[src/rtl/alu_seq_pkg.sv]
// Shared types and constants for the ALU command sequencer.
package alu_seq_pkg;

  localparam int DATA_W = 8;
  localparam int OP_W   = 2;
  localparam int CMD_W  = OP_W + DATA_W;

  typedef enum logic [OP_W-1:0] {
    OP_LOAD = 2'b00,
    OP_ADD  = 2'b01,
    OP_DIV  = 2'b10,
    OP_READ = 2'b11
  } opcode_e;

  typedef enum logic [1:0] {
    S_IDLE = 2'd0,
    S_EXEC = 2'd1,
    S_RESP = 2'd2
  } seq_state_e;

  // Queue entry layout: opcode in the top bits, operand below.
  function automatic logic [CMD_W-1:0] pack_cmd(input opcode_e op,
                                                input logic [DATA_W-1:0] data);
    return {op, data};
  endfunction

endpackage

[src/rtl/alu_seq_if.sv]
// Bundle of command, response and ALU-drive signals around the sequencer.
// Handshakes: a transfer happens on a rising edge where valid && ready are
// both high; the producer holds its payload stable while valid is high and
// ready is low, and valid never depends combinationally on ready.
interface alu_seq_if;
  import alu_seq_pkg::*;

  logic              cmd_valid;
  logic              cmd_ready;
  logic [OP_W-1:0]   cmd_op;
  logic [DATA_W-1:0] cmd_data;

  logic [DATA_W-1:0] a_side;
  logic [DATA_W-1:0] b_side;
  logic              pass_add;
  logic              div_pass;
  logic [DATA_W-1:0] alu_out;

  logic              rsp_valid;
  logic              rsp_ready;
  logic [DATA_W-1:0] rsp_data;
  logic              rsp_err;

  logic [DATA_W-1:0] acc;

  // Host side: issues commands, consumes responses, provides the ALU.
  modport master (
    output cmd_valid, cmd_op, cmd_data, rsp_ready, alu_out,
    input  cmd_ready, a_side, b_side, pass_add, div_pass,
           rsp_valid, rsp_data, rsp_err, acc
  );

  // Sequencer side.
  modport slave (
    input  cmd_valid, cmd_op, cmd_data, rsp_ready, alu_out,
    output cmd_ready, a_side, b_side, pass_add, div_pass,
           rsp_valid, rsp_data, rsp_err, acc
  );
endinterface

[src/rtl/alu_sequencer_cmd_fifo.sv]
// Synchronous command FIFO; pointers carry an extra wrap bit so full and
// empty are distinguished without a separate counter. Head is read
// combinationally so a pop consumes rdata_o on the same edge.
module cmd_fifo #(
  parameter int DEPTH = 4,
  parameter int WIDTH = 10
) (
  input  logic             clk,
  input  logic             reset,
  input  logic             push_i,
  input  logic [WIDTH-1:0] wdata_i,
  input  logic             pop_i,
  output logic [WIDTH-1:0] rdata_o,
  output logic             full_o,
  output logic             empty_o
);
  localparam int AW = $clog2(DEPTH);

  logic [WIDTH-1:0] mem_q [DEPTH];
  logic [AW:0]      wr_ptr_q, wr_ptr_d;
  logic [AW:0]      rd_ptr_q, rd_ptr_d;

  assign empty_o = (wr_ptr_q == rd_ptr_q);
  assign full_o  = (wr_ptr_q[AW] != rd_ptr_q[AW]) &&
                   (wr_ptr_q[AW-1:0] == rd_ptr_q[AW-1:0]);
  assign rdata_o = mem_q[rd_ptr_q[AW-1:0]];

  // Pointer advance; callers never push when full or pop when empty.
  always_comb begin
    wr_ptr_d = wr_ptr_q;
    rd_ptr_d = rd_ptr_q;
    if (push_i) wr_ptr_d = wr_ptr_q + 1'b1;
    if (pop_i)  rd_ptr_d = rd_ptr_q + 1'b1;
  end

  // Pointer registers; reset empties the queue.
  always_ff @(posedge clk) begin
    if (reset) begin
      wr_ptr_q <= '0;
      rd_ptr_q <= '0;
    end else begin
      wr_ptr_q <= wr_ptr_d;
      rd_ptr_q <= rd_ptr_d;
    end
  end

  // Storage write; contents need no reset because pointers gate visibility.
  always_ff @(posedge clk) begin
    if (push_i) mem_q[wr_ptr_q[AW-1:0]] <= wdata_i;
  end

endmodule

[src/rtl/alu_sequencer.sv]
// Queues LOAD/ADD/DIV/READ commands, drives an external ALU for one EXEC
// cycle per command, and returns the resulting accumulator as a response.
module alu_sequencer
  import alu_seq_pkg::*;
#(
  parameter int CMD_DEPTH = 4
) (
  input  logic       clk,
  input  logic       reset,
  alu_seq_if.slave   bus,
  output seq_state_e state_dbg_o
);

  seq_state_e        state_q, state_d;
  opcode_e           op_q, op_d;
  logic [DATA_W-1:0] operand_q, operand_d;
  logic [DATA_W-1:0] acc_q, acc_d;
  logic [DATA_W-1:0] rsp_data_q, rsp_data_d;
  logic              rsp_err_q, rsp_err_d;

  logic              fifo_full, fifo_empty;
  logic              push, pop;
  logic [CMD_W-1:0]  fifo_rdata;
  logic              div_zero;

  assign bus.cmd_ready = !fifo_full && !reset;
  assign push          = bus.cmd_valid && bus.cmd_ready;
  // Divide-by-zero is decided from the operand, independent of the ALU.
  assign div_zero      = (op_q == OP_DIV) && (operand_q == '0);

  cmd_fifo #(
    .DEPTH (CMD_DEPTH),
    .WIDTH (CMD_W)
  ) u_cmd_fifo (
    .clk     (clk),
    .reset   (reset),
    .push_i  (push),
    .wdata_i (pack_cmd(opcode_e'(bus.cmd_op), bus.cmd_data)),
    .pop_i   (pop),
    .rdata_o (fifo_rdata),
    .full_o  (fifo_full),
    .empty_o (fifo_empty)
  );

  // FSM state register.
  always_ff @(posedge clk) begin
    if (reset) state_q <= S_IDLE;
    else       state_q <= state_d;
  end

  // FSM next state and queue pop decision.
  always_comb begin
    state_d = state_q;
    pop     = 1'b0;
    case (state_q)
      S_IDLE: begin
        if (!fifo_empty) begin
          pop     = 1'b1;
          state_d = S_EXEC;
        end
      end
      S_EXEC: state_d = S_RESP;
      S_RESP: begin
        if (bus.rsp_ready) begin
          if (!fifo_empty) begin
            pop     = 1'b1;
            state_d = S_EXEC;
          end else begin
            state_d = S_IDLE;
          end
        end
      end
      default: state_d = S_IDLE;
    endcase
  end

  // FSM outputs: ALU drive during EXEC, response valid during RESP.
  always_comb begin
    bus.a_side    = acc_q;
    bus.b_side    = '0;
    bus.pass_add  = 1'b0;
    bus.div_pass  = 1'b0;
    bus.rsp_valid = (state_q == S_RESP);
    if (state_q == S_EXEC) begin
      case (op_q)
        OP_LOAD: bus.a_side = operand_q;
        OP_ADD: begin
          bus.b_side   = operand_q;
          bus.pass_add = 1'b1;
        end
        OP_DIV: begin
          bus.b_side   = operand_q;
          bus.div_pass = 1'b1;
        end
        default: ;
      endcase
    end
  end

  // Datapath next values: latch popped command, capture ALU result in EXEC.
  always_comb begin
    op_d       = op_q;
    operand_d  = operand_q;
    acc_d      = acc_q;
    rsp_data_d = rsp_data_q;
    rsp_err_d  = rsp_err_q;
    if (pop) begin
      op_d      = opcode_e'(fifo_rdata[CMD_W-1 -: OP_W]);
      operand_d = fifo_rdata[DATA_W-1:0];
    end
    if (state_q == S_EXEC) begin
      if (div_zero) begin
        rsp_data_d = acc_q;
        rsp_err_d  = 1'b1;
      end else begin
        acc_d      = bus.alu_out;
        rsp_data_d = bus.alu_out;
        rsp_err_d  = 1'b0;
      end
    end
  end

  // Datapath registers; reset clears accumulator and any pending response.
  always_ff @(posedge clk) begin
    if (reset) begin
      op_q       <= OP_LOAD;
      operand_q  <= '0;
      acc_q      <= '0;
      rsp_data_q <= '0;
      rsp_err_q  <= 1'b0;
    end else begin
      op_q       <= op_d;
      operand_q  <= operand_d;
      acc_q      <= acc_d;
      rsp_data_q <= rsp_data_d;
      rsp_err_q  <= rsp_err_d;
    end
  end

  assign bus.rsp_data = rsp_data_q;
  assign bus.rsp_err  = rsp_err_q;
  assign bus.acc      = acc_q;
  assign state_dbg_o  = state_q;

endmodule

[src/flat_wrapper.sv]
// flat-port wrapper written by rule: the top's interface ports become plain ports
module alu_sequencer_flat import alu_seq_pkg::*;
#(
  parameter int CMD_DEPTH = 4
)
  (clk, reset, state_dbg_o, bus_cmd_valid, bus_cmd_op, bus_cmd_data, bus_rsp_ready, bus_alu_out, bus_cmd_ready, bus_a_side, bus_b_side, bus_pass_add, bus_div_pass, bus_rsp_valid, bus_rsp_data, bus_rsp_err, bus_acc);
  alu_seq_if bus_i ();
  input  logic clk;
  input  logic reset;
  output seq_state_e state_dbg_o;
  input wire logic [$bits(bus_i.cmd_valid)-1:0] bus_cmd_valid;
  input wire logic [$bits(bus_i.cmd_op)-1:0] bus_cmd_op;
  input wire logic [$bits(bus_i.cmd_data)-1:0] bus_cmd_data;
  input wire logic [$bits(bus_i.rsp_ready)-1:0] bus_rsp_ready;
  input wire logic [$bits(bus_i.alu_out)-1:0] bus_alu_out;
  output wire logic [$bits(bus_i.cmd_ready)-1:0] bus_cmd_ready;
  output wire logic [$bits(bus_i.a_side)-1:0] bus_a_side;
  output wire logic [$bits(bus_i.b_side)-1:0] bus_b_side;
  output wire logic [$bits(bus_i.pass_add)-1:0] bus_pass_add;
  output wire logic [$bits(bus_i.div_pass)-1:0] bus_div_pass;
  output wire logic [$bits(bus_i.rsp_valid)-1:0] bus_rsp_valid;
  output wire logic [$bits(bus_i.rsp_data)-1:0] bus_rsp_data;
  output wire logic [$bits(bus_i.rsp_err)-1:0] bus_rsp_err;
  output wire logic [$bits(bus_i.acc)-1:0] bus_acc;
  assign bus_i.cmd_valid = bus_cmd_valid;
  assign bus_i.cmd_op = bus_cmd_op;
  assign bus_i.cmd_data = bus_cmd_data;
  assign bus_i.rsp_ready = bus_rsp_ready;
  assign bus_i.alu_out = bus_alu_out;
  assign bus_cmd_ready = bus_i.cmd_ready;
  assign bus_a_side = bus_i.a_side;
  assign bus_b_side = bus_i.b_side;
  assign bus_pass_add = bus_i.pass_add;
  assign bus_div_pass = bus_i.div_pass;
  assign bus_rsp_valid = bus_i.rsp_valid;
  assign bus_rsp_data = bus_i.rsp_data;
  assign bus_rsp_err = bus_i.rsp_err;
  assign bus_acc = bus_i.acc;
  alu_sequencer #(.CMD_DEPTH(CMD_DEPTH)) u_core (.clk(clk), .reset(reset), .bus(bus_i), .state_dbg_o(state_dbg_o));
endmodule
[config.mk]
export PLATFORM = asap7
export DESIGN_NAME = alu_sequencer_flat
export DESIGN_NICKNAME = d
export VERILOG_FILES = /design/src/rtl/alu_seq_pkg.sv /design/src/rtl/alu_seq_if.sv /design/src/rtl/alu_sequencer_cmd_fifo.sv /design/src/rtl/alu_sequencer.sv /design/src/flat_wrapper.sv
export SDC_FILE = /design/constraint.sdc
export NUM_CORES = 1
export LEC_CHECK = 0
export ABC_AREA = 1
export BUFFER_PORTS_ARGS = -buffer_cell BUFx3_ASAP7_75t_R
export CORE_UTILIZATION = 55
export CORNER = BC
export CTS_CLUSTER_DIAMETER = 5
export CTS_CLUSTER_SIZE = 25
export DETAILED_ROUTE_END_ITERATION = 8
export GPL_ROUTABILITY_DRIVEN = 0
export PLACE_DENSITY = 0.78
export SYNTH_ARGS = -nofsm -noshare
export SYNTH_HDL_FRONTEND = slang
export SYNTH_SLANG_ARGS = --single-unit
[constraint.sdc]
# times in ps, capacitances in fF
create_clock -name clk -period 384 [get_ports clk]
set_input_delay 19.2 -clock clk [delete_from_list [all_inputs] [get_ports clk]]
set_output_delay 19.2 -clock clk [all_outputs]
set_load 5 [all_outputs]
[asap7_excerpts/config.mk]
# Some lines of asap7/config.mk
# The design's config.mk overrides what is set with ?=.
export DONT_USE_CELLS          = *x1p*_ASAP7* *xp*_ASAP7*
export DONT_USE_CELLS          += SDF* ICG*
export MIN_ROUTING_LAYER       ?= M2
export MIN_CLK_ROUTING_LAYER   ?= M4
export MAX_ROUTING_LAYER       ?= M7
[asap7_excerpts/tech.lef]
# Some lines of asap7/lef/asap7_tech_1x_201209.lef
LAYER M1
  TYPE ROUTING ;
  DIRECTION VERTICAL ;
  PITCH 0.036 ;
  WIDTH 0.018 ;
END M1
LAYER M2
  TYPE ROUTING ;
  DIRECTION HORIZONTAL ;
  WIDTH 0.018 ;
  PITCH 0.045 0.036 ;
END M2
LAYER M3
  TYPE ROUTING ;
  DIRECTION VERTICAL ;
  PITCH 0.036 ;
  WIDTH 0.018 ;
END M3
LAYER M4
  TYPE ROUTING ;
  DIRECTION HORIZONTAL ;
  PITCH 0.048 ;
  WIDTH 0.024 ;
END M4
LAYER M5
  TYPE ROUTING ;
  DIRECTION VERTICAL ;
  PITCH 0.048 ;
  WIDTH 0.024 ;
END M5
LAYER M6
  TYPE ROUTING ;
  DIRECTION HORIZONTAL ;
  PITCH 0.064 ;
  WIDTH 0.032 ;
END M6
LAYER M7
  TYPE ROUTING ;
  DIRECTION VERTICAL ;
  PITCH 0.064 ;
  WIDTH 0.032 ;
  TYPE ROUTING ;
  DIRECTION VERTICAL ;
END M7
# Some lines of asap7/lef/asap7sc7p5t_28_R_1x_220121a.lef
SITE asap7sc7p5t
  CLASS CORE ;
  SIZE 0.054 BY 0.270 ;
END asap7sc7p5t
[asap7_excerpts/setRC.tcl]
# Some lines of asap7/setRC.tcl
# kohm/um and fF/um, for estimates until the routed wires are extracted.
set_layer_rc -layer M2 -resistance 4.62311E-02 -capacitance 1.84542E-01
set_layer_rc -layer M3 -resistance 3.63251E-02 -capacitance 1.53955E-01
set_layer_rc -layer M4 -resistance 2.03083E-02 -capacitance 1.89434E-01
set_layer_rc -layer M5 -resistance 1.93005E-02 -capacitance 1.71593E-01
set_layer_rc -layer M6 -resistance 1.18619E-02 -capacitance 1.76146E-01
set_layer_rc -layer M7 -resistance 1.25311E-02 -capacitance 1.47030E-01
set_wire_rc -signal -resistance 3.23151E-02 -capacitance 1.73323E-01
set_wire_rc -clock -resistance 5.13971E-02 -capacitance 1.44549E-01
[asap7_excerpts/cells.lib]
/* Parts of the Liberty data used for synthesis and timing (excerpt, values as in the source).
   Cells: for some kinds of gate, the type with the most total area after synthesis (run 1). Some
   cells of the worst setup path after layout (run 1) are included. Some of that path's arcs have
   their delay table, with only the index points near the path's slews and loads. Where several
   tables fit an arc's edges, the slowest sets its delay; tables that set no delay on this path are
   left out. The other tables are samples, cut to their first index points. All files have the units
   and conditions of the first. Other cells, attributes and tables are omitted. */
/* asap7/lib/NLDM/asap7sc7p5t_AO_RVT_FF_nldm_211120.lib.gz */
library (asap7sc7p5t_AO_RVT_FF_nldm_211120) {
  delay_model : table_lookup;
  capacitive_load_unit (1,ff);
  leakage_power_unit : "1pW";
  time_unit : "1ps";
  voltage_unit : "1V";
  input_threshold_pct_fall : 50;
  input_threshold_pct_rise : 50;
  nom_temperature : 0;
  nom_voltage : 0.77;
  output_threshold_pct_fall : 50;
  output_threshold_pct_rise : 50;
  slew_lower_threshold_pct_fall : 10;
  slew_lower_threshold_pct_rise : 10;
  slew_upper_threshold_pct_fall : 90;
  slew_upper_threshold_pct_rise : 90;
  operating_conditions (PVT_0P77V_0C) {
    process : 1;
    temperature : 0;
    voltage : 0.77;
  }
  lu_table_template (delay_template_7x7_x1) {
    variable_1 : input_net_transition;
    variable_2 : total_output_net_capacitance;
  }
  cell (AO21x1_ASAP7_75t_R) {
    area : 0.08748;
    leakage_power () {
      value : 82.0151;
    }
    pin (Y) {
      direction : output;
      function : "(A1 * A2) + (B)";
    }
    pin (A1) {
      direction : input;
      capacitance : 0.620008;
      rise_capacitance : 0.620008;
      fall_capacitance : 0.611597;
    }
    pin (A2) {
      direction : input;
      capacitance : 0.634173;
      rise_capacitance : 0.634173;
      fall_capacitance : 0.634001;
    }
    pin (B) {
      direction : input;
      capacitance : 0.634463;
      rise_capacitance : 0.626818;
      fall_capacitance : 0.634463;
    }
  }
  cell (AOI21x1_ASAP7_75t_R) {
    area : 0.11664;
    pin (Y) {
      direction : output;
      function : "(!A1 * !B) + (!A2 * !B)";
      timing () {
        related_pin : "A2";
        timing_sense : negative_unate;
        timing_type : combinational;
        cell_fall (delay_template_7x7_x1) {
          index_1 ("10, 20");
          index_2 ("0.72, 1.44, 2.88, 5.76");
          values ( \
            "6.92913, 8.51255, 11.4528, 17.2284", \
            "8.257, 10.0469, 13.3079, 19.2672" \
          );
        }
      }
    }
    pin (A1) {
      direction : input;
      capacitance : 1.23979;
      rise_capacitance : 1.22328;
      fall_capacitance : 1.23979;
    }
    pin (A2) {
      direction : input;
      capacitance : 1.08977;
      rise_capacitance : 1.08884;
      fall_capacitance : 1.08977;
    }
    pin (B) {
      direction : input;
      capacitance : 1.24162;
      rise_capacitance : 1.24162;
      fall_capacitance : 1.23913;
    }
  }
}
/* asap7/lib/NLDM/asap7sc7p5t_OA_RVT_FF_nldm_211120.lib.gz */
library (asap7sc7p5t_OA_RVT_FF_nldm_211120) {
  power_lut_template (power_template_7x7_x1) {
    variable_1 : input_transition_time;
    variable_2 : total_output_net_capacitance;
  }
  cell (OAI21x1_ASAP7_75t_R) {
    area : 0.11664;
    leakage_power () {
      value : 91.5746;
    }
    pin (Y) {
      direction : output;
      function : "(!A1 * !A2) + (!B)";
      internal_power () {
        related_pin : "B";
        when : "(!A1 * A2)";
        rise_power (power_template_7x7_x1) {
          index_1 ("5, 10, 20");
          index_2 ("0.72, 1.44, 2.88");
          values ( \
            "0.448331, 0.457, 0.469057", \
            "0.437945, 0.443176, 0.454229", \
            "0.438069, 0.442039, 0.446175" \
          );
        }
      }
    }
    pin (A1) {
      direction : input;
      capacitance : 1.23921;
      rise_capacitance : 1.23921;
      fall_capacitance : 1.22492;
    }
    pin (A2) {
      direction : input;
      capacitance : 1.07892;
      rise_capacitance : 1.07761;
      fall_capacitance : 1.07892;
    }
    pin (B) {
      direction : input;
      capacitance : 1.37889;
      rise_capacitance : 1.37827;
      fall_capacitance : 1.37889;
    }
  }
}
/* asap7/lib/NLDM/asap7sc7p5t_SIMPLE_RVT_FF_nldm_211120.lib.gz */
library (asap7sc7p5t_SIMPLE_RVT_FF_nldm_250407) {
  lu_table_template (delay_template_7x7) {
    variable_1 : input_net_transition;
    variable_2 : total_output_net_capacitance;
  }
  cell (NAND2x1_ASAP7_75t_R) {
    area : 0.08748;
    pin (Y) {
      direction : output;
      function : "(!A) + (!B)";
      timing () {
        related_pin : "B";
        timing_sense : negative_unate;
        timing_type : combinational;
        cell_rise (delay_template_7x7) {
          index_1 ("10, 20");
          index_2 ("11.52, 23.04, 46.08");
          values ( \
            "36.8554, 67.1283, 127.512", \
            "40.2995, 70.6058, 131.058" \
          );
        }
      }
    }
    pin (A) {
      direction : input;
      capacitance : 1.07898;
      rise_capacitance : 1.07898;
      fall_capacitance : 1.04531;
    }
    pin (B) {
      direction : input;
      capacitance : 1.08055;
      rise_capacitance : 1.07894;
      fall_capacitance : 1.08055;
    }
  }
  cell (NAND3x1_ASAP7_75t_R) {
    area : 0.16038;
    cell_leakage_power : 109.163;
    leakage_power () {
      value : 109.163;
    }
    pin (Y) {
      direction : output;
      function : "(!A) + (!B) + (!C)";
    }
    pin (A) {
      direction : input;
      capacitance : 1.42068;
      rise_capacitance : 1.41627;
      fall_capacitance : 1.42068;
    }
    pin (B) {
      direction : input;
      capacitance : 1.38196;
      rise_capacitance : 1.38196;
      fall_capacitance : 1.33708;
    }
    pin (C) {
      direction : input;
      capacitance : 1.33341;
      rise_capacitance : 1.33341;
      fall_capacitance : 1.28371;
    }
  }
  cell (NOR2x1_ASAP7_75t_R) {
    area : 0.08748;
    cell_leakage_power : 45.8729;
    leakage_power () {
      value : 45.8729;
    }
    pin (Y) {
      direction : output;
      function : "(!A * !B)";
    }
    pin (A) {
      direction : input;
      capacitance : 1.08944;
      rise_capacitance : 1.05275;
      fall_capacitance : 1.08944;
    }
    pin (B) {
      direction : input;
      capacitance : 1.10419;
      rise_capacitance : 1.10419;
      fall_capacitance : 1.10223;
    }
  }
  cell (NOR2x2_ASAP7_75t_R) {
    area : 0.1458;
    pin (Y) {
      direction : output;
      function : "(!A * !B)";
      timing () {
        related_pin : "A";
        timing_sense : negative_unate;
        timing_type : combinational;
        cell_rise (delay_template_7x7) {
          index_1 ("10, 20, 40, 80");
          index_2 ("2.88, 5.76");
          values ( \
            "10.0268, 13.8147", \
            "11.9701, 16.1739", \
            "14.6001, 19.6314", \
            "18.0453, 24.4266" \
          );
        }
      }
    }
    pin (A) {
      direction : input;
      capacitance : 2.10831;
      rise_capacitance : 2.03878;
      fall_capacitance : 2.10831;
    }
    pin (B) {
      direction : input;
      capacitance : 2.22658;
      rise_capacitance : 2.22658;
      fall_capacitance : 2.22236;
    }
  }
  cell (XOR2x1_ASAP7_75t_R) {
    area : 0.17496;
    pin (Y) {
      direction : output;
      function : "(A * !B) + (!A * B)";
      timing () {
        related_pin : "A";
        timing_sense : positive_unate;
        timing_type : combinational;
        when : "!B";
        cell_fall (delay_template_7x7) {
          index_1 ("20, 40, 80");
          index_2 ("0.72, 1.44, 2.88, 5.76");
          values ( \
            "19.4802, 20.9008, 23.2876, 27.3363", \
            "22.9489, 24.433, 26.9139, 31.0648", \
            "28.2014, 29.7965, 32.4246, 36.6977" \
          );
        }
      }
    }
    pin (A) {
      direction : input;
      capacitance : 1.70045;
      rise_capacitance : 1.70045;
      fall_capacitance : 1.6877;
    }
    pin (B) {
      direction : input;
      capacitance : 1.69692;
      rise_capacitance : 1.69692;
      fall_capacitance : 1.63552;
    }
  }
}
/* asap7/lib/NLDM/asap7sc7p5t_SEQ_RVT_FF_nldm_220123.lib */
library (asap7sc7p5t_SEQ_RVT_FF_nldm_220123) {
  power_lut_template (passive_power_template_7x1) {
    variable_1 : input_transition_time;
  }
  cell (DFFHQNx1_ASAP7_75t_R) {
    area : 0.2916;
    leakage_power () {
      value : 150.698;
    }
    pin (QN) {
      direction : output;
      function : "IQN";
    }
    pin (CLK) {
      direction : input;
      capacitance : 0.52201;
      rise_capacitance : 0.517449;
      fall_capacitance : 0.52201;
      internal_power () {
        when : "(!D * !QN)";
        fall_power (passive_power_template_7x1) {
          index_1 ("5, 10, 20");
          values ( \
            "0.729938, 0.724046, 0.718802" \
          );
        }
      }
    }
    pin (D) {
      direction : input;
      capacitance : 0.62135;
      rise_capacitance : 0.62135;
      fall_capacitance : 0.619256;
    }
    ff (IQN,IQNN) {
      clocked_on : "CLK";
      next_state : "!D";
    }
  }
}
== Word level (Yosys, flattened, before mapping) ==
Memories as Yosys holds them, arrays and structs flattened. A register that Yosys moved wholly into a read port is not among the register bits.
Index checks and enable logic that the tools add are counted.
Widths: inputs -> output; s select.

* Memories kept: 1
* Logic and storage cells: 49
* Output and inout bits: 39
* Memory bits (writable): 40
* Register bits: 17
* Bits of input ports: 22

{| class="wikitable"
|+ Memory list
! memory !! words !! width !! rd ports !! clocked after Yosys merged registers in !! wr ports !! line !! text
|-
| u_core.u_cmd_fifo.mem_q || 4 || 10 || 1 || 1 || 1 || alu_sequencer_cmd_fifo.sv:19 || <nowiki>logic [WIDTH-1:0] mem_q [DEPTH];</nowiki>
|}

* Reduce and logical (&&, ||, !) cells: 12
* Muxes and demuxes: 19
* Bitwise logic cells: 1
* Add/sub/neg operators: 2
* Equal/unequal tests: 9

{| class="wikitable"
|+ Operator list
! operator !! count
|-
| $mux 8 || 5
|-
| $mux 1 || 10
|-
| $logic_not 8->1 || 1
|-
| $add 3x1->3 const B || 2
|-
| $pmux 2 s3 || 1
|-
| $eq 2x1->1 const B || 2
|-
| $eq 2x2->1 const B || 2
|-
| $logic_and 1x1->1 || 4
|-
| $logic_not 2->1 || 2
|-
| $mux 2 || 2
|-
| $ne 2x2->1 const B || 2
|-
| $reduce_and 2->1 || 2
|-
| $eq 3x3->1 || 1
|-
| $eq 2x2->1 || 1
|-
| $logic_not 1->1 || 2
|-
| $pmux 1 s2 || 1
|-
| $reduce_or 2->1 || 1
|-
| $ne 1x1->1 || 1
|-
| $not 1->1 || 1
|}

== Logic depth before layout (Yosys ltp) ==
Gate-level depths: netlist (run 1).

* Depth after elaboration: 7
* Mapped depth: 8
* Gate-level depth less buffers: 7

== Hierarchy ==
A second synthesis (run 1) with hierarchy kept.

* Cells, all modules: 416
* Area, all modules: 52.765 µm²

{| class="wikitable"
|+ By module, submodules not included
! module !! instances !! cells an instance !! seq. area each (µm²) !! area each (µm²)
|-
| cmd_fifo || 1 || 272 || 13.997 || 35.254
|-
| alu_sequencer || 1 || 144 || 6.124 || 17.511
|}

== Least setup slack after synthesis (run 1) ==
Ideal clock, no wire load.

* Kind: register to output
* From: reg u_core.state_q[1], in the netlist u_core.state_dbg_o[1]
* To: out bus_b_side[0]
* Path slack: 186.1 ps
* Required time: 364.8 ps
* Arrival time: 178.7 ps
* Cell stages (with the launch flop): 6
* Buffers on the path: 0
* Cells stage by stage: DFFHQNx1 -> INVx2 -> NOR2x1 -> AND3x1 -> NOR2x1 -> NOR2x1

* Word-level cells in the longest chain between the ends: 2

{| class="wikitable"
|+ RTL lines
! element !! line !! text
|-
| start, declared || alu_sequencer.sv:14 || <nowiki>seq_state_e state_q, state_d;</nowiki>
|-
| start signal, assigned || alu_sequencer.sv:48 || <nowiki>else state_q <= state_d;</nowiki>
|-
| $eq 2x1->1 || alu_sequencer.sv:84 || <nowiki>if (state_q == S_EXEC) begin</nowiki>
|-
| $mux 8 || alu_sequencer.sv:84 ||
|-
| end, declared || flat_wrapper.sv:18 || <nowiki>output wire logic [$bits(bus_i.b_side)-1:0] bus_b_side;</nowiki>
|}

No other way between the ends.

== Final worst setup path (run 1) ==
* From: reg u_core.u_cmd_fifo.rd_ptr_q[1]
* To: mem u_core.u_cmd_fifo.mem_q[3][6]

* Word-level cells in the longest chain between the ends: 7

{| class="wikitable"
|+ RTL lines
! element !! line !! text
|-
| start, declared || alu_sequencer_cmd_fifo.sv:21 || <nowiki>logic [AW:0] rd_ptr_q, rd_ptr_d;</nowiki>
|-
| start signal, assigned || alu_sequencer_cmd_fifo.sv:43 || <nowiki>rd_ptr_q <= rd_ptr_d;</nowiki>
|-
| $eq 2x2->1 || alu_sequencer_cmd_fifo.sv:25 || <nowiki>(wr_ptr_q[AW-1:0] == rd_ptr_q[AW-1:0]);</nowiki>
|-
| $logic_and 1x1->1 || alu_sequencer_cmd_fifo.sv:24 || <nowiki>assign full_o = (wr_ptr_q[AW] != rd_ptr_q[AW]) &&</nowiki>
|-
| $logic_not 1->1 || alu_sequencer.sv:26 || <nowiki>assign bus.cmd_ready = !fifo_full && !reset;</nowiki>
|-
| $logic_and 1x1->1 || alu_sequencer.sv:26 ||
|-
| $logic_and 1x1->1 || alu_sequencer.sv:27 || <nowiki>assign push = bus.cmd_valid && bus.cmd_ready;</nowiki>
|-
| $mux 1 || alu_sequencer_cmd_fifo.sv:49 || <nowiki>if (push_i) mem_q[wr_ptr_q[AW-1:0]] <= wdata_i;</nowiki>
|-
| $mux 1 (implied by the code) || alu_sequencer_cmd_fifo.sv:49 ||
|-
| end, declared || alu_sequencer_cmd_fifo.sv:19 ||
|}

No other way between the ends.

== Cells and area after synthesis (run 1), for the excerpt's cell types ==
{| class="wikitable"
|+ Instances and area
! cell !! count !! total area (µm²)
|-
| DFFHQNx1 || 67 || 19.537
|-
| OAI21x1 || 42 || 4.899
|-
| NAND3x1 || 30 || 4.811
|-
| AO21x1 || 53 || 4.636
|-
| NOR2x1 || 46 || 4.024
|-
| AOI21x1 || 30 || 3.499
|-
| NAND2x1 || 32 || 2.799
|-
| XOR2x1 || 2 || 0.350
|-
| NOR2x2 || 2 || 0.292
|-
| types not in the excerpt (14) || 152 || 13.661
|-
| total || 456 || 58.510
|}

== Slew, load and delay along the final worst setup path (run 1) ==
Loads are pin plus wire capacitance. Wire resistance can move a delay away from a plain table lookup.

* Kind: register to register
* Clock arrival at the launching flip-flop: 45.9 ps

{| class="wikitable"
|+ Arc by arc
! cell !! pins !! edges !! wire delay to the input (ps) !! input transition (ps) !! fanout !! load (fF) !! arc delay (ps) !! output arrival (ps)
|-
| DFFHQNx1 || CLK->QN || rise->fall || 0.0 || 23.6 || 13 || 11.69 || 70.1 || 116.0
|-
| XOR2x1 || A->Y || fall->fall || 0.4 || 68.8 || 1 || 2.32 || 29.8 || 146.2
|-
| NOR2x2 || A->Y || fall->rise || 0.2 || 24.5 || 3 || 3.47 || 13.4 || 159.8
|-
| AOI21x1 || A2->Y || rise->fall || 0.2 || 17.6 || 2 || 1.92 || 10.7 || 170.7
|-
| NAND2x1 || B->Y || fall->rise || 0.2 || 14.9 || 21 || 26.60 || 73.1 || 244.0
|-
| NOR2x1 || B->Y || rise->fall || 10.7 || 180.7 || 1 || 1.58 || 25.9 || 280.6
|-
| AOI21x1 || B->Y || fall->rise || 0.3 || 35.2 || 1 || 0.71 || 13.8 || 294.7
|}

* Arrival time: 294.7 ps
* Required time: 416.8 ps
* Path slack: 122.1 ps

==> results.json, run 1 <==
{
  "ys_ff_latch": 67,
  "hpwl_microns": 741.4,
  "synth_area_sq_um": 58.51,
  "drt-pass1-iter-count": 4,
  "fin_skew_ps": 3.930,
  "critical_path_required_ps": 417,
  "setup_viol": 0,
  "p_comb_share_pct": 54.1,
  "area_delta_synth_final_pct": 14.38,
  "grt_max_degree": 33,
  "die-area_sq_um": 151.6,
  "layout_min_cycle_time_ps": 261.9,
  "tightest_slew_ps": 181.2,
  "ios": 61,
  "whs_path_depth": 3,
  "clock_sinks": 67,
  "synth_nets": 478,
  "fmax_mhz": 3818,
  "yosysUniqueCellTypes": 23,
  "yosysSeqAreaShare_pct": 33.39,
  "htreeDepth": 3,
  "ir_worst_vdd_mv": 9.307,
  "outcome": "finished clean",
  "finalSetupTns_ps": 0,
  "worstHoldStart": "reset",
  "critical_path_class": "flip-flop to flip-flop",
  "wl_m3_microns": 475,
  "async_flop_share_pct": 0,
  "fin_cells": 610,
  "drtIter0Drc": 80,
  "cts.repair.resized": 0,
  "rsz0062_at_grt": "false",
  "hold_violations": 0,
  "synth_area_per_cell_sq_um": 0.1283,
  "p_int_w": 0.0008474,
  "grt_pass1_wl_microns": 1673,
  "switchingPower_w": 0.0006344,
  "p_leak_nw": 40.69,
  "synth_flop_cell": "DFFHQNx1",
  "overflow": 0,
  "cts.clk_slew.worst_paths_ps": 24,
  "cts_buffers": 9,
  "worst_r2r_path_depth": 6,
  "fin_crit_sh_pct": 68.21,
  "r2r_start": "u_core.u_cmd_fifo.rd_ptr_q[1]",
  "slew-limit-headroom_pct": 43.37,
  "diodes": 0,
  "power.density_mw_per_mm2": 22140,
  "die_w_microns": 12.31,
  "wl_m4_microns": 90,
  "drtAntennaViolNets": 0,
  "power_frac_clock_pct": 12.6,
  "synthCells": 456,
  "fp-row-count": 37,
  "n_fill_cell": 533,
  "insertion_delay_ps": 46,
  "grt.total_usage_pct": 8.444,
  "most-common-layout-cells": "DFFHQNx1, BUFx3, AO21x1",
  "arrival_ps": 295,
  "startpoint_type": "flip-flop",
  "via_count": 3811,
  "io_buffer_count": 60,
  "min_path_type": "primary input to flip-flop",
  "routed_wl_microns": 989,
  "cts_tree": "done",
  "drive_above_1_share_pct": 32.84,
  "start_util_pct": 57.08,
  "cts_setup_buffers": 0,
  "ys_warn_count": 1,
  "wl_m2_microns": 400,
  "drc": 0,
  "placeableCoreArea_sq_um": 102.5,
  "final_common_cell": "DFFHQNx1",
  "dp_cells": 555,
  "cts_buffer_depth": 2,
  "drt-wirelength-per-cell_microns": 1.621,
  "rr_endpoint": "u_core.u_cmd_fifo.mem_q[3][6]",
  "viasPerCell": 6.248,
  "crit_fanout": 21,
  "cp-end-kind": "flip-flop",
  "drv_cap": 0,
  "slew_violations": 0,
  "min_to": "u_core.op_q[1]",
  "reg2reg_slack_ps": 122,
  "die_h_microns": 12.31,
  "finalNetCount": 554,
  "grt_pass1_vias": 3732,
  "holdWs_ps": 1.154,
  "seqPwrFrac_pct": 33.2,
  "switching_share_pct": 42.81,
  "cts_root_buf": "BUFx2"
}
## synth_stat cells, types with 8 or more instances
master    instances  area, sq um
AND2x2            8       0.6998
INVx1            51        2.231
AO21x1           53        4.636
OAI21x1          42        4.899
DFFHQNx1         67        19.54
AOI21x1          30        3.499
OA21x2            8       0.8165
NAND3x1          30        4.811
NOR2x1           46        4.024
NAND2x2          32        4.666
NAND2x1          32        2.799
BUFx2            24        1.750
## through the flow
stage	power, W	setup WS (ps)	util (%)	instance area, sq um
2_1_floorplan	0.001187	186.1	-	58.51
3_3_place_gp	0.001294	134.9	60.87	62.39
3_5_place_dp	0.001304	131.0	60.87	62.39
4_1_cts	0.001490	128.0	64.79	66.41
5_1_grt	0.001537	112.7	65.29	66.92
6_report	0.001482	122.1	65.29	66.92
## cell type report
class                      instances  area, sq um  share of cell area, %
timing repair buffer             101        8.252                  12.33
tap                               74        2.158                  3.224
multi-input combinational        295        32.67                  48.82
clock buffer                      15        1.618                  2.418
sequential                        67        19.54                  29.19
inverter                          58        2.683                  4.009
## state kept, by name, summed over array words and instances, names as in the netlist
name,flops
u_core.op_q,2
u_core.u_cmd_fifo.wr_ptr_q,3
u_core.operand_q,8
u_core.state_dbg_o,2
u_core.u_cmd_fifo.mem_q,40
u_core.bus.rsp_err,1
u_core.u_cmd_fifo.rd_ptr_q,3
u_core.bus.acc,8
## worst max-delay path, cell delays in order (launching register included)
cell and delay (ps):
DFFHQNx1 70, XOR2x1 30, NOR2x2 13, AOI21x1 11
NAND2x1 73, NOR2x1 26, AOI21x1 14
## what timing repair did
action,in CTS,in global routing
hold buffers,33,7
endpoints found under the hold margin,60,8
setup endpoints to repair,0,0
## cell families (layout without fill, tap and decap cells)
group,after synthesis,after routing,synth area share (%)
and+or+nand+nor,156,156,30.45
AOI/OAI and AO/OA,134,134,23.97
buffers and inverters,94,174,10.77
DFF,67,67,33.39
xor gates and xnor gates,5,5,1.420
## metal layers
| layer | track usage, % | part of all wire (%) | vias up |
|---|---|---|---|
| M2 | 19.35 | 40 | 2013 |
| M1 | - | - | 1596 |
| M7 | 0 | 0 | - |
| M4 | 3.068 | 9.1 | 24 |
| M6 | 0 | 0 | 0 |
| M5 | 1.968 | 2.2 | 0 |
| M3 | 16.80 | 48 | 178 |
## power groups by stage
stage | logic [W] | clock network, W | registers (W)
6_report | 0.000802 | 0.000187 | 0.000492
3_5_place_dp | 0.000798 | 0 | 0.000506
4_1_cts | 0.000807 | 0.000190 | 0.000493
5_1_grt | 0.000838 | 0.000199 | 0.000500
3_3_place_gp | 0.000790 | 0 | 0.000504
2_1_floorplan | 0.000700 | 0 | 0.000488
## worst max path at each step
stage               cells after the start  slack, ps                            end                     startpoint
floorplan                               5        186                  bus_b_side[0]          u_core.state_dbg_o[1]
global placement                        6        135  u_core.u_cmd_fifo.mem_q[0][3]  u_core.u_cmd_fifo.rd_ptr_q[1]
detailed placement                      6        131  u_core.u_cmd_fifo.mem_q[0][2]  u_core.u_cmd_fifo.rd_ptr_q[1]
CTS                                     6        128  u_core.u_cmd_fifo.mem_q[3][6]  u_core.u_cmd_fifo.rd_ptr_q[1]
global route                            6        113  u_core.u_cmd_fifo.mem_q[1][6]  u_core.u_cmd_fifo.rd_ptr_q[1]
finish                                  6        122  u_core.u_cmd_fifo.mem_q[3][6]  u_core.u_cmd_fifo.rd_ptr_q[1]
Power figures use the tool's default switching activity.
==> inputs of run 2 (changes only) <==
clock period = 270 ps   (was 384 ps; I/O delays follow)
==> run 2 against run 1 <==
Net effect: first-iteration DRC count fell by 41%; combinational power up 45%; non-clock buffer count grew 11; worst setup slack got worse by 97 ps; via count grew 0.18%; total power grew 40%.
==> results.json, run 2 (synthesis gave the netlist of run 1 again) <==
{
  "finalNetCount": 565,
  "cts_tree": "done",
  "tightest_slew_ps": 102.3,
  "largest_reg_flops": 40,
  "cts.repair.resized": 0,
  "worstSetupStartpoint": "u_core.state_dbg_o[1]",
  "grt_max_degree": 21,
  "rsz0062_at_grt": "false",
  "ios": 61,
  "drt-pass1-iter-count": 3,
  "fp-row-count": 37,
  "cp-end-kind": "primary output",
  "ir_worst_vdd_mv": 12.63,
  "io_buffer_count": 60,
  "placeableCoreArea_sq_um": 102.5,
  "cts_root_buf": "BUFx2",
  "p_leak_nw": 41.44,
  "utilization_pct": 66.03,
  "cts.clk_slew.worst_paths_ps": 24,
  "fin_crit_sh_pct": 90.84,
  "slew_violations": 0,
  "slew-limit-headroom_pct": 68.03,
  "drv_cap": 0,
  "cts_buffer_depth": 2,
  "start_util_pct": 57.08,
  "diodes": 0,
  "layout_min_cycle_time_ps": 245.3,
  "drtIter0Drc": 47,
  "power.density_mw_per_mm2": 30640,
  "r2r_start": "u_core.u_cmd_fifo.rd_ptr_q[0]",
  "most-common-layout-cells": "BUFx3, DFFHQNx1, AO21x1",
  "viasPerCell": 6.138,
  "n_fill_cell": 561,
  "hold_violations": 0,
  "hpwl_microns": 760.8,
  "drtAntennaViolNets": 0,
  "outcome": "finished clean",
  "drc": 0,
  "finalSetupTns_ps": 0,
  "worstHoldStart": "bus_alu_out[7]",
  "die_w_microns": 12.31,
  "drt-wirelength-per-cell_microns": 1.659,
  "overflow": 0,
  "crit_fanout": 16,
  "min_path_type": "primary input to flip-flop",
  "setup_viol": 0,
  "startpoint_type": "flip-flop",
  "via_count": 3818,
  "final_common_cell": "BUFx3",
  "drive_above_1_share_pct": 34.31,
  "die_h_microns": 12.31,
  "grt_pass1_wl_microns": 1719,
  "area_delta_synth_final_pct": 15.67,
  "clock_sinks": 67,
  "grt.total_usage_pct": 8.737,
  "critical_path_class": "flip-flop to primary output",
  "fin_skew_ps": 3.523,
  "fmax_mhz": 4077,
  "critical_path_required_ps": 257,
  "htreeDepth": 3,
  "cts_buffers": 9,
  "routed_wl_microns": 1032,
  "insertion_delay_ps": 46,
  "arrival_ps": 232,
  "die-area_sq_um": 151.6,
  "grt_pass1_vias": 3776
}
==> run 2: cell types whose count changed in the layout (fill, tap and decap cells not counted) <==
cell    before  now
BUFx2       51   52
BUFx4f       1    3
BUFx6f       0    2
INVx3        3    4
BUFx3       61   70
BUFx12       3    0
==> run 2: layout make-up <==
cell class	count	area [sq um]	area share, %
inverters	58	2.683	3.964
clock buffers	15	1.225	1.810
repair buffers	112	9.331	13.79
well taps	74	2.158	3.188
multi-input cells	295	32.67	48.28
clock inverters	1	0.07290	0.1077
flip-flops and latches	67	19.54	28.87
==> run 2: per-layer routing <==
layer,vias to the layer above,wire [microns],track usage [%],share of wire [%]
M1,1618,-,-,-
M2,2029,402,19.51,39
M3,145,511,18.08,50
M4,26,91,2.063,8.8
M5,0,26,2.816,2.5
M6,0,0,0,0
M7,-,0,0,0
==> run 2: path summary, 6_finish.rpt <==
check,slack [ps],end,cells after the start
max,25,bus_a_side[3],5
max reg2reg,53,u_core.u_cmd_fifo.mem_q[2][1],7
min reg2reg,36,u_core.u_cmd_fifo.mem_q[3][2],1
min,4,u_core.bus.acc[7],5
==> run 2: through the flow <==
stage | total power [W] | hold WS [ps] | setup WS (ps) | instance area, sq um | instances
2_1_floorplan | 0.001689 | 15.66 | 77.84 | 58.51 | 456
3_3_place_gp | 0.001856 | 29.86 | 55.20 | 63.47 | 566
3_5_place_dp | 0.001868 | 29.67 | 52.61 | 63.47 | 566
4_1_cts | 0.002084 | 2.185 | 23.69 | 67.68 | 622
5_1_grt | 0.002147 | 2.179 | 12.63 | 67.68 | 622
6_report | 0.002074 | 4.082 | 24.74 | 67.68 | 622
==> run 2: timing repair <==
item | 4_1_cts | 5_1_grt
setup buffers | 0 | 0
hold buffers | 40 | 0
hold endpoints to repair | 62 | 0
==> run 2: power by group <==
group | switching (W) | total, W | internal (W) | leakage [nW]
sequential | 0.000102 | 0.000696 | 0.000594 | 10.5
clock | 0.000131 | 0.000217 | 0.0000866 | 0.832
combinational | 0.000675 | 0.00116 | 0.000486 | 30.1
total | 0.000907 | 0.00207 | 0.00117 | 41.4
==> run 2: critical path: stages (launching register included) <==
cell and delay (ps):
DFFHQNx1 50, INVx2 9, NOR2x1 16, AND3x1 61, OA21x2 28, BUFx3 17
==> inputs of run 3 (changes only) <==
CORE_UTILIZATION = 35   (was 55)
PLACE_DENSITY = unset   (was 0.78)
==> run 3 against run 2 <==
Net effect: combinational power about the same; sequential share of layout area decreased by 0.46 points; first-iteration DRC count increased by 51%; final cell count increased by 3.4%; clock power increased by 22%; clock-buffer cell count decreased by 1; register-to-register slack improved by 4 ps; global-route usage decreased by 2.3 points; die area increased by 47%; worst setup slack improved by 2.6 ps; largest power group unchanged; highest routed layer unchanged.
==> results.json, run 3 (synthesis gave the netlist of run 1 again) <==
{
  "hold_violations": 0,
  "multi_input_area_sq_um": 32.67,
  "register_area_sq_um": 19.54,
  "cts_buffers": 9,
  "slew-limit-headroom_pct": 69.09,
  "drc": 0,
  "viasPerCell": 5.953,
  "finalSetupTns_ps": 0,
  "fmax_mhz": 4121,
  "setup_viol": 0,
  "drt-pass1-iter-count": 3,
  "placeableCoreArea_sq_um": 163.1,
  "critPathMaxStageDelay_ps": 60,
  "cts_buffer_depth": 2,
  "cts.clk_slew.worst_paths_ps": 16,
  "grt_max_degree": 21,
  "drtIter0Drc": 71,
  "p_leak_nw": 42.05,
  "fp-row-count": 47,
  "crit_fanout": 16,
  "startpoint_type": "flip-flop",
  "slew_violations": 0,
  "wl_m4_microns": 59,
  "utilization_pct": 42.17,
  "drtAntennaViolNets": 0,
  "htreeDepth": 3,
  "grt_pass1_vias": 3742,
  "wl_m2_microns": 497,
  "diodes": 0,
  "overflow": 0,
  "slowest_stage": "AND3x1",
  "power.density_mw_per_mm2": 31010,
  "wl_m3_microns": 517,
  "layout_min_cycle_time_ps": 242.7,
  "hpwl_microns": 844.3,
  "critical_path_class": "flip-flop to primary output",
  "place_ws_ps": 54.75,
  "start_util_pct": 35.88,
  "n_fill_cell": 793,
  "die_w_microns": 14.93,
  "min_path_type": "primary input to flip-flop",
  "reg2reg_slack_ps": 57,
  "setup_ws_ps": 27.34,
  "ios": 61,
  "critical_path_required_ps": 257,
  "drt-wirelength-per-cell_microns": 1.722,
  "most-common-layout-cells": "BUFx3, DFFHQNx1, AO21x1",
  "crit_chain": "INVx2 -> NOR2x1 -> AND3x1 -> OA21x2 -> BUFx3",
  "arrival_ps": 229,
  "clock_sinks": 67,
  "cp-end-kind": "primary output",
  "area_delta_synth_final_pct": 17.54,
  "finalNetCount": 567,
  "insertion_delay_ps": 46,
  "outcome": "finished clean",
  "tightest_slew_ps": 98.91,
  "fin_skew_ps": 2.873,
  "cts.repair.resized": 0,
  "cts_root_buf": "BUFx4",
  "routed_wl_microns": 1107,
  "cts_tree": "done",
  "die-area_sq_um": 222.9,
  "path_delay_family": "simple AND/OR/NAND/NOR gates",
  "ir_worst_vdd_mv": 5.641,
  "fin_crit_sh_pct": 89.87,
  "die_h_microns": 14.93,
  "io_buffer_count": 60,
  "path_buf_inv": 2,
  "final_common_cell": "BUFx3",
  "grt.total_usage_pct": 6.429,
  "rsz0062_at_grt": "false",
  "largest_reg_flops": 40,
  "drv_cap": 0,
  "grt_pass1_wl_microns": 1835,
  "via_count": 3828,
  "drive_above_1_share_pct": 34.43
}
## run 3: power breakdown
part / internal [W] / total [W] / switching (W)
registers: 0.000597 / 0.000703 / 0.000106
clock network: 0.000133 / 0.000265 / 0.000132
logic: 0.000486 / 0.00116 / 0.000678
total: 0.00122 / 0.00213 / 0.000916
## run 3: tightest hold or removal path: stages
cell and delay [ps]:
BUFx2 11, BUFx3 11, BUFx2 12, NOR2x1 7, NOR2x1 8
## run 3: cell type report
type                    instances  share of cell area (%)
clock buffers                  14                   2.226
clock inverters                 1                  0.1060
inverters                      58                   3.901
multi-input cells             295                   47.51
flip-flops and latches         67                   28.41
well taps                      94                   3.986
repair buffers                114                   13.86
## run 3: timing repair
item | in CTS | in global routing
hold buffers | 41 | 1
setup buffers | 0 | 0
hold endpoints to repair | 62 | 1
## run 3: layer usage
| metal | GRT usage [%] | share of wire [%] | vias up |
|---|---|---|---|
| M4 | 1.527 | 5.3 | 31 |
| M1 | - | - | 1622 |
| M7 | 0 | 0 | - |
| M6 | 0 | 0 | 0 |
| M5 | 2.228 | 3.0 | 0 |
| M2 | 15.41 | 45 | 2030 |
| M3 | 12.18 | 47 | 145 |
## run 3: final timing paths
kind,startpoint,to,cells after the start
worst min register to register,u_core.u_cmd_fifo.mem_q[3][2],u_core.u_cmd_fifo.mem_q[3][2],1
worst max-delay path,u_core.state_dbg_o[1],bus_a_side[3],5
worst max register to register,u_core.u_cmd_fifo.rd_ptr_q[1],u_core.u_cmd_fifo.mem_q[0][6],7
worst min-delay path,bus_alu_out[7],u_core.bus.acc[7],5
## run 3: metrics by stage
stage               instance area, sq um  cells  total power, W  hold WS [ps]
finish                             68.77    643        0.002133         4.670
global route                       68.77    643        0.002211         2.300
CTS                                68.70    642        0.002147       0.04232
detailed placement                 64.11    586        0.001879         30.08
global placement                   64.11    586        0.001871         29.80
floorplan                          58.51    456        0.001689         15.66
